$ cat src/rtl/decoder_3to8_reg_pkg.sv
// rtl/decoder_3to8_reg_pkg.sv - shared defaults, state encoding and code-word field helpers
package decoder_3to8_reg_pkg;

    localparam int IDX_W_DEF = 3;
    localparam int CNT_W_DEF = 16;

    typedef enum logic [1:0] {
        ST_EMPTY = 2'd0,
        ST_ONE   = 2'd1,
        ST_TWO   = 2'd2
    } state_t;

    // The active flag sits just above the index field of the code word.
    function automatic int act_pos(input int idx_w);
        return idx_w;
    endfunction

endpackage

$ cat src/rtl/decoder_3to8_reg_onehot_dec.sv
// rtl/decoder_3to8_reg_onehot_dec.sv - combinational index to one-hot with forcing enable
module onehot_dec #(
    parameter int IDX_W = 3
) (
    input  logic [IDX_W-1:0]      idx,
    input  logic                  en,
    output logic [2**IDX_W-1:0]   onehot
);

    localparam int OUT_W = 2**IDX_W;

    always_comb begin
        onehot = '0;
        if (en) begin
            onehot = OUT_W'(1) << idx;
        end
    end

endmodule

$ cat src/rtl/decoder_3to8_reg.sv
// rtl/decoder_3to8_reg.sv - registered 3-to-8 decoder with 2-entry skid buffer and accept counter
module decoder_3to8_reg
    import decoder_3to8_reg_pkg::*;
#(
    parameter int IDX_W = IDX_W_DEF,
    parameter int CNT_W = CNT_W_DEF
) (
    input  logic                  CLK,
    input  logic                  RST_N,
    input  logic [IDX_W:0]        S,
    output logic                  S_READY,
    output logic [2**IDX_W-1:0]   D,
    output logic                  D_VALID,
    input  logic                  D_READY,
    output logic [CNT_W-1:0]      CNT
);

    localparam int ACT = act_pos(IDX_W);

    state_t           state;
    state_t           state_nxt;
    logic [IDX_W-1:0] m_idx;
    logic [IDX_W-1:0] m_idx_nxt;
    logic [IDX_W-1:0] k_idx;
    logic [IDX_W-1:0] k_idx_nxt;
    logic             s_ready_q;
    logic [CNT_W-1:0] cnt_q;
    logic             accept;
    logic             consume;

    assign accept  = S[ACT] && s_ready_q;
    assign consume = (state != ST_EMPTY) && D_READY;
    assign D_VALID = (state != ST_EMPTY);
    assign S_READY = s_ready_q;
    assign CNT     = cnt_q;

    always_ff @(posedge CLK or negedge RST_N) begin
        if (!RST_N) begin
            state     <= ST_EMPTY;
            m_idx     <= '0;
            k_idx     <= '0;
            s_ready_q <= 1'b0;
        end else begin
            state     <= state_nxt;
            m_idx     <= m_idx_nxt;
            k_idx     <= k_idx_nxt;
            // Registered ready: low exactly while both slots are occupied.
            s_ready_q <= (state_nxt != ST_TWO);
        end
    end

    always_comb begin
        state_nxt = state;
        m_idx_nxt = m_idx;
        k_idx_nxt = k_idx;
        unique case (state)
            ST_EMPTY: begin
                if (accept) begin
                    state_nxt = ST_ONE;
                    m_idx_nxt = S[IDX_W-1:0];
                end
            end
            ST_ONE: begin
                if (accept && consume) begin
                    m_idx_nxt = S[IDX_W-1:0];
                end else if (accept) begin
                    state_nxt = ST_TWO;
                    k_idx_nxt = S[IDX_W-1:0];
                end else if (consume) begin
                    state_nxt = ST_EMPTY;
                end
            end
            ST_TWO: begin
                if (consume) begin
                    state_nxt = ST_ONE;
                    m_idx_nxt = k_idx;
                end
            end
            default: begin
                state_nxt = ST_EMPTY;
            end
        endcase
    end

    always_ff @(posedge CLK or negedge RST_N) begin
        if (!RST_N) begin
            cnt_q <= '0;
        end else if (accept && (cnt_q != {CNT_W{1'b1}})) begin
            cnt_q <= cnt_q + CNT_W'(1);
        end
    end

    onehot_dec #(
        .IDX_W (IDX_W)
    ) u_dec (
        .idx    (m_idx),
        .en     (D_VALID),
        .onehot (D)
    );

endmodule
$ cat config.mk
export PLATFORM = asap7
export DESIGN_NAME = decoder_3to8_reg
export DESIGN_NICKNAME = d
export VERILOG_FILES = /design/src/rtl/decoder_3to8_reg_pkg.sv /design/src/rtl/decoder_3to8_reg_onehot_dec.sv /design/src/rtl/decoder_3to8_reg.sv
export SDC_FILE = /design/constraint.sdc
export NUM_CORES = 1
export LEC_CHECK = 0
export BUFFER_PORTS_ARGS = -buffer_cell BUFx4_ASAP7_75t_R
export CAP_MARGIN = 20
export CORE_MARGIN = 1
export CORE_UTILIZATION = 55
export CORNER = BC
export DETAILED_ROUTE_END_ITERATION = 6
export GPL_TIMING_DRIVEN = 0
export PLACE_DENSITY_LB_ADDON = 0.12
export SLEW_MARGIN = 40
export SYNTH_ARGS = -nofsm -noshare
export SYNTH_HDL_FRONTEND = slang
export SYNTH_SLANG_ARGS = --single-unit
$ cat constraint.sdc
# times in ps, capacitances in fF
create_clock -name CLK -period 560 [get_ports CLK]
set_input_delay 56 -clock CLK [delete_from_list [all_inputs] [get_ports CLK]]
set_output_delay 56 -clock CLK [all_outputs]
set_load 1 [all_outputs]
**Word-level counts from Yosys, hierarchy flattened**

Index checks and enable logic that the tools add are counted.

- Register bits: 25
- Output and inout bits: 26
- Logic and storage cells: 35

- Add/subtract/negate cells: 1
- Eq/ne operators: 7
- Shifts and indexed selects: 1
- Muxes and demuxes: 11
- Bitwise gates (word level): 1
- Reduce and logical (&&, ||, !) cells: 9

Operator list:

| cell | count |
|---|---|
| 16-bit by 1-bit adder with 16-bit output, second input constant | 1 |
| 16-bit inequality test, second input constant | 1 |
| 2-bit two-way mux | 5 |
| 3-bit two-way mux | 3 |
| 3-bit case mux with 3 select lines | 1 |
| 8-bit two-way mux | 1 |
| 2-bit inequality test, second input constant | 4 |
| 1-bit by 3-bit << shifter with 8-bit output, first input constant | 1 |
| 2-bit case mux with 3 select lines | 1 |
| 1-bit logical AND | 4 |
| 4-bit AND reduction | 1 |
| 3-bit AND reduction | 1 |
| 3-bit nonzero test | 1 |
| 2-bit by 1-bit equality test with 1-bit output, second input constant | 1 |
| 2-bit equality test, second input constant | 1 |
| 2-bit logical NOT | 1 |
| 2-bit nonzero test | 1 |
| 1-bit NOT | 1 |

**Depth between registers and ports, before layout**

Gate-level depths: netlist (run 1).

- Depth in word-level cells: 7
- Depth in mapped cells: 7
- Depth with buffers taken out: 5

**Modules after synthesis**

Synthesis (run 1) repeated with hierarchy kept, for this count alone.

- Cell total of the unflattened synthesis: 138
- Area total of the unflattened synthesis: 20.018 µm²

Modules (own cells, without submodules):

| module | times used | cells an instance | area each (µm²) |
|---|---|---|---|
| decoder_3to8_reg | 1 | 126 | 18.881 |
| onehot_dec | 1 | 12 | 1.137 |

**Worst setup path before layout (run 1)**

No wires, ideal clock.

- Path kind: register to register
- Start point: reg cnt_q[2], in the netlist CNT[2]
- End point: reg cnt_q[13], in the netlist CNT[13]
- Arrival time: 198.2 ps
- Setup slack: 347.2 ps
- Cell stages (with the launch flop): 8
- Cell sequence: DFFASRHQNx1 -> BUFx6f -> OR2x2 -> OR5x1 -> BUFx6f -> OR4x2 -> OR3x1 -> XNOR2x2

- Cells in the longest elaborated chain, start to end: 2

Ends and longest elaborated chain:

| what | RTL line | source |
|---|---|---|
| from (decl) | decoder_3to8_reg.sv:27 | `logic [CNT_W-1:0] cnt_q;` |
| from (signal assigned) | decoder_3to8_reg.sv:89 | `cnt_q <= cnt_q + CNT_W'(1);` |
| branches (longest 2 deep; another with 16-bit by 1-bit adder with 16-bit output) | - |  |

Several ways; the timed one is not identified.
A chain may end at the register's enable or synchronous reset.

**Worst setup path after layout (run 1)**

- Start point: reg state[0]
- End point: out D[2]

- Cells in the longest elaborated chain, start to end: 2

Ends and longest elaborated chain:

| what | RTL line | source |
|---|---|---|
| from (decl) | decoder_3to8_reg.sv:20 | `state_t state;` |
| from (signal assigned) | decoder_3to8_reg.sv:44 | `state <= state_nxt;` |
| 2-bit nonzero test | decoder_3to8_reg.sv:33 | `assign D_VALID = (state != ST_EMPTY);` |
| 8-bit two-way mux | decoder_3to8_reg_onehot_dec.sv:14 | `if (en) begin` |
| to (decl) | decoder_3to8_reg.sv:12 | `output logic [2**IDX_W-1:0] D,` |

No other way between the ends.

==> results of run 1 <==
## critical path, stage by stage (launching register included)
cell and delay [ps]:
DFFASRHQNx1 62, NAND2x1 19, AND2x2 21, AND3x1 18
BUFx4 18
## final cells by class
cell class | instances | area share
Sequential cell | 25 | 0.370
Tie cell | 25 | 0.0426
Buffer | 2 | 0.0114
Inverter | 23 | 0.0392
Multi-Input combinational cell | 88 | 0.351
Timing Repair Buffer | 32 | 0.127
Clock buffer | 4 | 0.0114
Tap cell | 42 | 0.0478
## path summary, 6_finish.rpt
path,slack [ps],to,cells past startpoint
hold reg to reg,40,CNT[15],1
max in group asynchronous,523,CNT[15],1
hold / removal,23,m_idx[2],1
setup reg to reg,337,CNT[10],7
setup / recovery,329,D[2],4
min in group CLK,30,state[1],2
## per-layer routing
metal	share of wire	global-route usage
M7	0	0
M6	0	0
M5	0.030	0.0191
M4	0.082	0.0163
M3	0.50	0.135
M2	0.38	0.153
## synth_stat cells (3+ instances only)
library cell  count  area (um^2)
DFFASRHQNx1      25         9.48
NOR3x1            3        0.481
AND2x2            6        0.525
NAND2x1          14         1.22
OR3x1             9        0.787
XNOR2x2           4        0.642
OAI21x1           6        0.700
AO21x1            3        0.262
AND3x1           10        0.875
OA21x2           12         1.22
OR4x1             4        0.408
OR3x2             4        0.408
INVx1            23         1.01
NOR2x1            4        0.350
## logic make-up after synthesis
group / share of synthesized area
flops: 0.478
compound gates: 0.122
buf+inv: 0.0655
simple gates: 0.282
xor+xnor: 0.0500
other cells: 0.00221
## through the flow
stage | util | area [um^2] | hold slack, ps
2_1_floorplan | - | 20.9 | 38.4
3_3_place_gp | 0.753 | 25.4 | 39.6
3_5_place_dp | 0.753 | 25.4 | 39.9
4_1_cts | 0.761 | 25.6 | 23.9
5_1_grt | 0.761 | 25.6 | 21.3
6_report | 0.761 | 25.6 | 22.9
## state kept, by name (all words and copies together) (netlist names)
name     flops
CNT         16
S_READY      1
k_idx        3
m_idx        3
state        2
## power by group through the flow
stage / registers (W) / clock network (W) / logic [W]
finish: 0.000134 / 0.0000293 / 0.000161
detailed placement: 0.000137 / 0 / 0.000161
global route: 0.000137 / 0.0000316 / 0.000168
CTS: 0.000134 / 0.0000296 / 0.000162
global placement: 0.000135 / 0 / 0.000159
floorplan: 0.000133 / 0 / 0.000110
==> run_results.csv, run 1 <==
group,metric,value,unit
pwr,clkPwrFrac,0.090,
global_routing,grt_pass1_vias,1303,
pwr,powerDensity,12700,mW/mm^2
setup_path,required,504,ps
timing,relSlewSlack,0.841,
clocking,root_buffer,"BUFx2",
timing,clock_skew,3.21,ps
setup_path,timing.rr.start,"CNT[2]",
floorplan,rows,21,
synth,synth-async-reset-ratio,1.00,
placed_design,portBuffers,32,
timing,fin_ws,329,ps
synth,avgSynthCellArea,0.143,um^2
final_layout,multiInputGateArea,9.00,um^2
synth,synth_area,19.8,um^2
route,drt_iter0_markers,36,
route,drt_first_pass_iters,3,
pwr,power_frac_comb,0.496,
pwr,power.leakage,13.3,nW
placed_design,dp_cells,237,
synth,synth_seq_cells,25,
final_layout,nets,207,
clocking,clkTransAtPathRegs,30,ps
final_layout,seqCellArea,9.48,um^2
final_layout,n_antenna_cell,0,
clocking,cts-htree-levels,1,
setup_path,critPathCaptureType,"output port",
setup_path,crit_start,"state[0]",
clocking,clkSinkCount,25,
flow_run,maxCapViolCount,0,
timing,setup_violations,0,
floorplan,start_util,0.588,
route,wl_m2,127,um
clocking,postCtsSetupRepairBufs,0,
clocking,cts_buffers,3,
pwr,fin_total_pwr,0.000325,W
global_routing,grt-ovfl-total,0,
pwr,p_sw,0.000119,W
route,dr_wl_m3,166,um
route,vias_per_cell,5.79,
timing,rsz0062_at_grt,"false",
final_layout,final_common_cell,"BUFx4",
timing,fmax,4.33,GHz
status,status,"complete, no violations",
placed_design,dp_hpwl,265,um
clocking,clk_latency,36,ps
hold_path,min-delay-path-class,"input pin to asynchronous set/reset pin",
clocking,clockBufferDepth,2,
setup_path,worstPathArrival,175,ps
route,drt_wl_total,331,um
clocking,cts_hold_buf,0,
timing,finalSetupTns,0,ps
route,num_vias,1395,
synth,yosys.cell_types.count,22,
route,drc_errors,0,
setup_path,cp_max_fo,5,
route,wl_per_cell,1.37,um
floorplan,fp.dieArea,64.0,um^2
pwr,p_seq_frac,0.414,
timing,finalHoldViolCount,0,
placed_design,routabilityCongestion,0.515,
placed_design,pre_cts_slack,335,ps
synth,yosysSeqAreaShare,0.478,
route,dr_wl_m4,27,um
timing,finalMaxSlewViolations,0,
final_layout,drive_gt1_frac,0.337,
clocking,cts_tree,"built",
synth,syn_inst,139,
timing,worst_slew_pin_slew,50.8,ps
setup_path,cp-start-kind,"flop",
pwr,p_int,0.000206,W
final_layout,final_cell_mix,"32 x BUFx4, 25 x DFFASRHQNx1, 25 x TIEHIx1",
global_routing,grt_start_max_net_pins,26,
floorplan,fp.dieH,8.00,um
setup_path,worstSetupPathType,"flop to output port",
clocking,cts_resized,0,
final_layout,fill_cells,194,
global_routing,track_usage,0.0661,
final_layout,final_cells,241,
pwr,vdd_ir_drop_max,3300,uV
synth,synth_ff_type,"DFFASRHQNx1",
synth,ys_warn_count,1,
timing,finalCriticalPeriod,231,ps
timing,layout_worst_path_cycle_share,0.412,
route,ant_nets,0,
floorplan,die_w,8.00,um
global_routing,grt_first_pass_wirelength,574,um
final_layout,syn2layout_area_growth,29.4,%
floorplan,core-area,33.7,um^2
floorplan,pin_count,33,
pwr,swShare,0.365,
(Power assumes the default switching activity.)
==> run 2, diff against run 1 <==
- CORE_UTILIZATION: 55 -> 49
- clock period: 560 -> 205 ps (I/O delays scaled with it)
==> run 2 against run 1 <==
Compared with the run above:
- final area rose by 2.8%
- combinational power increased to 2.9 times the previous value
- utilization fell by 8.9 points
- sequential share of layout area is 1.0 points lower
- clock power rose to 2.7 times the previous value
- critical path type unchanged
- hold slack worse by 20 ps
- sequential cell count stayed put
- sequential power rose to 2.7 times the previous value
- first-iteration DRC count rose by 14%
==> run_results.csv, run 2 (synthesis results as in run 1) <==
group,metric,value,unit
timing,finalCriticalPeriod,197,ps
floorplan,rows,23,
clocking,clkTransAtPathRegs,30,ps
final_layout,largest_reg_flops,16,
timing,relSlewSlack,0.836,
timing,fin_ws,8.45,ps
final_layout,drive_gt1_frac,0.365,
timing,clock_skew,3.77,ps
setup_path,crit_chain,"NAND2x1 -> AND2x2 -> AND3x1 -> BUFx4",
setup_path,rrSetupSlack,9,ps
setup_path,cp.buffers_inverters,1,
placed_design,portBuffers,32,
clocking,clk_latency,36,ps
global_routing,grt_pass1_vias,1381,
pwr,powerDensity,34100,mW/mm^2
final_layout,final_cell_mix,"32 x BUFx4, 25 x DFFASRHQNx1, 25 x TIEHIx1",
route,wl_per_cell,1.39,um
timing,setup_violations,0,
timing,worst_slew_pin_slew,52.4,ps
placed_design,dp_cells,241,
pwr,clkPwrFrac,0.089,
pwr,fin_total_pwr,0.000901,W
setup_path,critPathCaptureType,"output port",
timing,finalHoldViolCount,0,
clocking,cts_buffers,3,
clocking,cts-htree-levels,1,
setup_path,crit_slowest_cell,"DFFASRHQNx1",
timing,finalMaxSlewViolations,0,
final_layout,final_cells,254,
global_routing,grt_start_max_net_pins,16,
timing,fmax,5.09,GHz
setup_path,cp-start-kind,"flop",
global_routing,grt_first_pass_wirelength,609,um
route,drt_wl_total,352,um
floorplan,pin_count,33,
global_routing,grt-ovfl-total,0,
flow_run,maxCapViolCount,0,
setup_path,required,185,ps
route,vias_per_cell,5.57,
setup_path,worstPathArrival,176,ps
pwr,swShare,0.364,
placed_design,pre_cts_slack,-7.65,ps
route,ant_nets,0,
final_layout,nets,216,
timing,layout_worst_path_cycle_share,0.959,
final_layout,final_common_cell,"BUFx4",
setup_path,crit_path_max_incr_delay,63,ps
setup_path,cp_top_family,"flip-flops",
hold_path,whs_path_depth,2,
pwr,power.leakage,13.8,nW
hold_path,min-delay-path-class,"input pin to flop",
pwr,p_int,0.000573,W
final_layout,seqCellArea,9.48,um^2
final_layout,multiInputGateArea,9.00,um^2
timing,finalSetupTns,0,ps
global_routing,track_usage,0.0674,
pwr,p_seq_frac,0.395,
floorplan,fp.dieH,8.36,um
status,status,"complete, no violations",
floorplan,fp.dieArea,69.9,um^2
route,drt_iter0_markers,41,
final_layout,n_antenna_cell,0,
clocking,clockBufferDepth,2,
setup_path,cp_max_fo,5,
floorplan,core-area,39.2,um^2
pwr,p_sw,0.000328,W
placed_design,routabilityCongestion,0.524,
pwr,vdd_ir_drop_max,9680,uV
final_layout,fill_cells,226,
timing,rsz0062_at_grt,"false",
floorplan,start_util,0.505,
pwr,power_frac_comb,0.517,
clocking,cts_tree,"built",
route,drt_first_pass_iters,3,
final_layout,syn2layout_area_growth,33.1,%
placed_design,dp_hpwl,273,um
setup_path,path_depth,4,
setup_path,worstSetupPathType,"flop to output port",
route,drc_errors,0,
setup_path,r2r_cells,5,
clocking,root_buffer,"BUFx2",
clocking,clkSinkCount,25,
final_layout,fin_util,0.672,
route,num_vias,1416,
floorplan,die_w,8.36,um
-- run 2: cell count changes in the layout (fill, tap and decap cells not counted), sizes merged --
| cell | before | now |
|---|---|---|
| BUF | 38 | 47 |
-- run 2: power groups by stage --
stage                     logic [W]  clock network, W  registers [W]
after detailed placement   0.000441                 0       0.000373
after global routing       0.000487         0.0000848       0.000362
after global placement     0.000434                 0       0.000370
after floorplan            0.000301                 0       0.000362
final                      0.000465         0.0000797       0.000356
after CTS                  0.000483         0.0000822       0.000355
-- run 2: layer usage --
layer | part of all wire | GRT usage | vias to the layer above | wire (um)
M1 | - | - | 564 | -
M2 | 0.38 | 0.155 | 756 | 135
M3 | 0.50 | 0.136 | 83 | 175
M4 | 0.094 | 0.0236 | 13 | 33
M5 | 0.023 | 0.0159 | 0 | 8
M6 | 0 | 0 | 0 | 0
M7 | 0 | 0 | - | 0
-- run 2: final cells by class --
type                       instances  area share
clock buffer                       4      0.0111
tap                               46      0.0509
sequential                        25       0.359
timing repair buffer              43       0.158
inverter                          23      0.0381
multi-input combinational         88       0.341
tie                               25      0.0415
-- run 2: what timing repair did --
item                       4_1_cts  5_1_grt
cloned                           0        0
setup buffers                    7        0
hold buffers                     4        0
resized for setup                0        0
setup endpoints to repair        8        8
hold endpoints to repair        26        0
pin swaps                        2        3
-- run 2: final timing paths --
check                      startpoint  endpoint
setup / recovery             state[0]      D[1]
setup reg to reg               CNT[3]   CNT[13]
hold / removal                   S[2]  k_idx[2]
min in group asynchronous       RST_N   S_READY
max in group asynchronous       RST_N    CNT[6]
hold reg to reg               CNT[15]   CNT[15]
-- run 2: stage by stage --
step / area, um^2 / hold slack, ps
5_1_grt: 26.4 / 1.32
3_3_place_gp: 25.5 / 29.1
2_1_floorplan: 20.9 / 3.60
3_5_place_dp: 25.5 / 29.1
4_1_cts: 26.7 / 1.90
6_report: 26.4 / 2.69
==> run 3, diff against run 2 <==
- CELL_PAD_IN_SITES_DETAIL_PLACEMENT: unset -> 1
- CELL_PAD_IN_SITES_GLOBAL_PLACEMENT: unset -> 1
- CORE_UTILIZATION: 49 -> 40
- CTS_BUF_LIST: unset -> BUFx4_ASAP7_75t_R
- GPL_TIMING_DRIVEN: 0 -> 1
==> run 3 against run 2 <==
Compared with the run above:
- non-clock buffer count increased by 5
- fmax decreased by 0.77%
- clock power increased by 27%
- global-route usage decreased by 0.079 points
- via count increased by 4.0%
- sequential power about the same
- clock skew decreased by 1.7 ps
- first-iteration DRC count decreased by 34%
- utilization decreased by 9.8 points
- sequential share of layout area decreased by 0.83 points
- worst setup slack got worse by 1.5 ps
==> run_results.csv, run 3 (synthesis results as in run 1) <==
group,metric,value,unit
final_layout,drive_gt1_frac,0.380,
final_layout,fill_cells,346,
final_layout,syn2layout_area_growth,36.3,%
timing,finalCriticalPeriod,198,ps
route,dr_wl_m3,210,um
pwr,p_sw,0.000339,W
final_layout,final_common_cell,"BUFx4",
placed_design,portBuffers,32,
setup_path,worstSetupPathType,"flop to output port",
timing,fmax,5.05,GHz
route,wl_per_cell,1.60,um
setup_path,r2r-end,"CNT[10]",
clocking,clockBufferDepth,2,
clocking,clk_latency,39,ps
clocking,cts-htree-levels,1,
final_layout,largest_reg_flops,16,
timing,setup_violations,0,
pwr,vdd_ir_drop_max,4550,uV
pwr,p_int,0.000601,W
setup_path,crit_path_max_incr_delay,60,ps
pwr,power.leakage,14.1,nW
setup_path,timing.rr.start,"CNT[2]",
timing,relSlewSlack,0.838,
timing,fin_hold_ws,4.56,ps
setup_path,cp_top_family,"flip-flops",
floorplan,core-area,47.0,um^2
clocking,cts_tree,"built",
final_layout,nets,221,
setup_path,crit_slowest_cell,"DFFASRHQNx1",
placed_design,dp_hpwl,337,um
hold_path,min_to,"state[1]",
setup_path,cp_max_fo,5,
setup_path,worstPathArrival,178,ps
clocking,root_buffer,"BUFx4",
final_layout,n_antenna_cell,0,
timing,finalHoldViolCount,0,
placed_design,dp_cells,251,
setup_path,rrSetupSlack,8,ps
pwr,powerDensity,34800,mW/mm^2
route,wl_m2,158,um
clocking,clkTransAtPathRegs,19,ps
route,vias_per_cell,5.60,
route,dr_wl_m4,41,um
clocking,cts_buffers,3,
global_routing,grt_start_max_net_pins,19,
final_layout,final_cells,263,
route,drt_iter0_markers,27,
timing,layout_worst_path_cycle_share,0.966,
hold_path,hp-start,"D_READY",
timing,clock_skew,2.08,ps
pwr,power_frac_comb,0.515,
setup_path,r2r_cells,5,
floorplan,fp.dieH,9.04,um
timing,finalSetupTns,0,ps
timing,rsz0062_at_grt,"false",
setup_path,cp.buffers_inverters,1,
floorplan,start_util,0.421,
timing,worst_slew_pin_slew,51.9,ps
hold_path,min-delay-path-class,"input pin to flop",
floorplan,rows,25,
setup_path,required,185,ps
route,drt_first_pass_iters,2,
global_routing,grt-ovfl-total,0,
pwr,p_seq_frac,0.378,
final_layout,final_cell_mix,"36 x BUFx4, 25 x DFFASRHQNx1, 25 x TIEHIx1",
floorplan,fp.dieArea,81.7,um^2
placed_design,pre_cts_slack,9.16,ps
global_routing,track_usage,0.0667,
setup_path,crit_chain,"NAND2x1 -> AND2x2 -> AND3x1 -> BUFx4",
route,num_vias,1472,
global_routing,grt_first_pass_wirelength,686,um
timing,fin_ws,6.93,ps
flow_run,maxCapViolCount,0,
route,ant_nets,0,
global_routing,grt_pass1_vias,1497,
floorplan,die_w,9.04,um
clocking,clkSinkCount,25,
setup_path,critPathCaptureType,"output port",
floorplan,pin_count,33,
final_layout,fin_util,0.574,
status,status,"complete, no violations",
setup_path,cp-start-kind,"flop",
hold_path,whs_path_depth,3,
route,drc_errors,0,
route,drt_wl_total,420,um
timing,finalMaxSlewViolations,0,
placed_design,routabilityCongestion,0.502,
pwr,clkPwrFrac,0.107,
pwr,swShare,0.360,
-- run 3: cell count changes in the layout (fill, tap and decap cells not counted), sizes merged --
cell | before | now
BUF | 47 | 52
-- run 3: worst max-delay path by stage --
| stage | startpoint | end | depth (start not counted) |
|---|---|---|---|
| after floorplan | CNT[2] | CNT[13] | 7 |
| after CTS | CNT[2] | CNT[10] | 5 |
| after detailed placement | CNT[2] | CNT[10] | 5 |
| after global placement | CNT[2] | CNT[13] | 5 |
| after global routing | CNT[2] | CNT[10] | 5 |
| final | state[0] | D[2] | 4 |
-- run 3: power groups by stage --
stage / Clock, W / Combinational [W] / Sequential [W]
6_report: 0.000101 / 0.000484 / 0.000355
3_5_place_dp: 0 / 0.000481 / 0.000360
3_3_place_gp: 0 / 0.000471 / 0.000357
4_1_cts: 0.000102 / 0.000486 / 0.000355
5_1_grt: 0.000107 / 0.000506 / 0.000360
2_1_floorplan: 0 / 0.000301 / 0.000362
-- run 3: metrics by stage --
step / cell area [um^2] / power [W]
after floorplan: 20.9 / 0.000663
after global placement: 26.0 / 0.000828
after detailed placement: 26.0 / 0.000841
after CTS: 26.9 / 0.000943
after global routing: 27.0 / 0.000973
final: 27.0 / 0.000940
-- run 3: repair_timing --
action,in CTS,in global routing
setup buffers,0,1
setup endpoints to repair,0,1
endpoints found under the hold margin,29,0
resized for setup,0,0
hold buffers,7,0
-- run 3: per-layer routing --
metal | part of all wire | vias to the layer above | GRT usage
M7 | 0 | - | 0
M6 | 0 | 0 | 0
M5 | 0.024 | 0 | 0.0185
M4 | 0.098 | 10 | 0.0245
M3 | 0.50 | 67 | 0.139
M2 | 0.38 | 821 | 0.141
M1 | - | 574 | -
-- run 3: area by class of cell --
| class | count | area [um^2] | share of cell area |
|---|---|---|---|
| Inverter | 23 | 1.01 | 0.0373 |
| Tap cell | 50 | 1.46 | 0.0540 |
| Multi-Input combinational cell | 88 | 9.00 | 0.333 |
| Clock buffer | 4 | 0.408 | 0.0151 |
| Sequential cell | 25 | 9.48 | 0.351 |
| Timing Repair Buffer | 48 | 4.56 | 0.169 |
| Tie cell | 25 | 1.09 | 0.0405 |
-- run 3: worst register-to-register path, stage by stage (launching register included) --
cell and delay [ps]:
DFFASRHQNx1 45, OR2x2 19, OR5x1 43, OR3x2 37, OR4x1 31, XNOR2x1 10
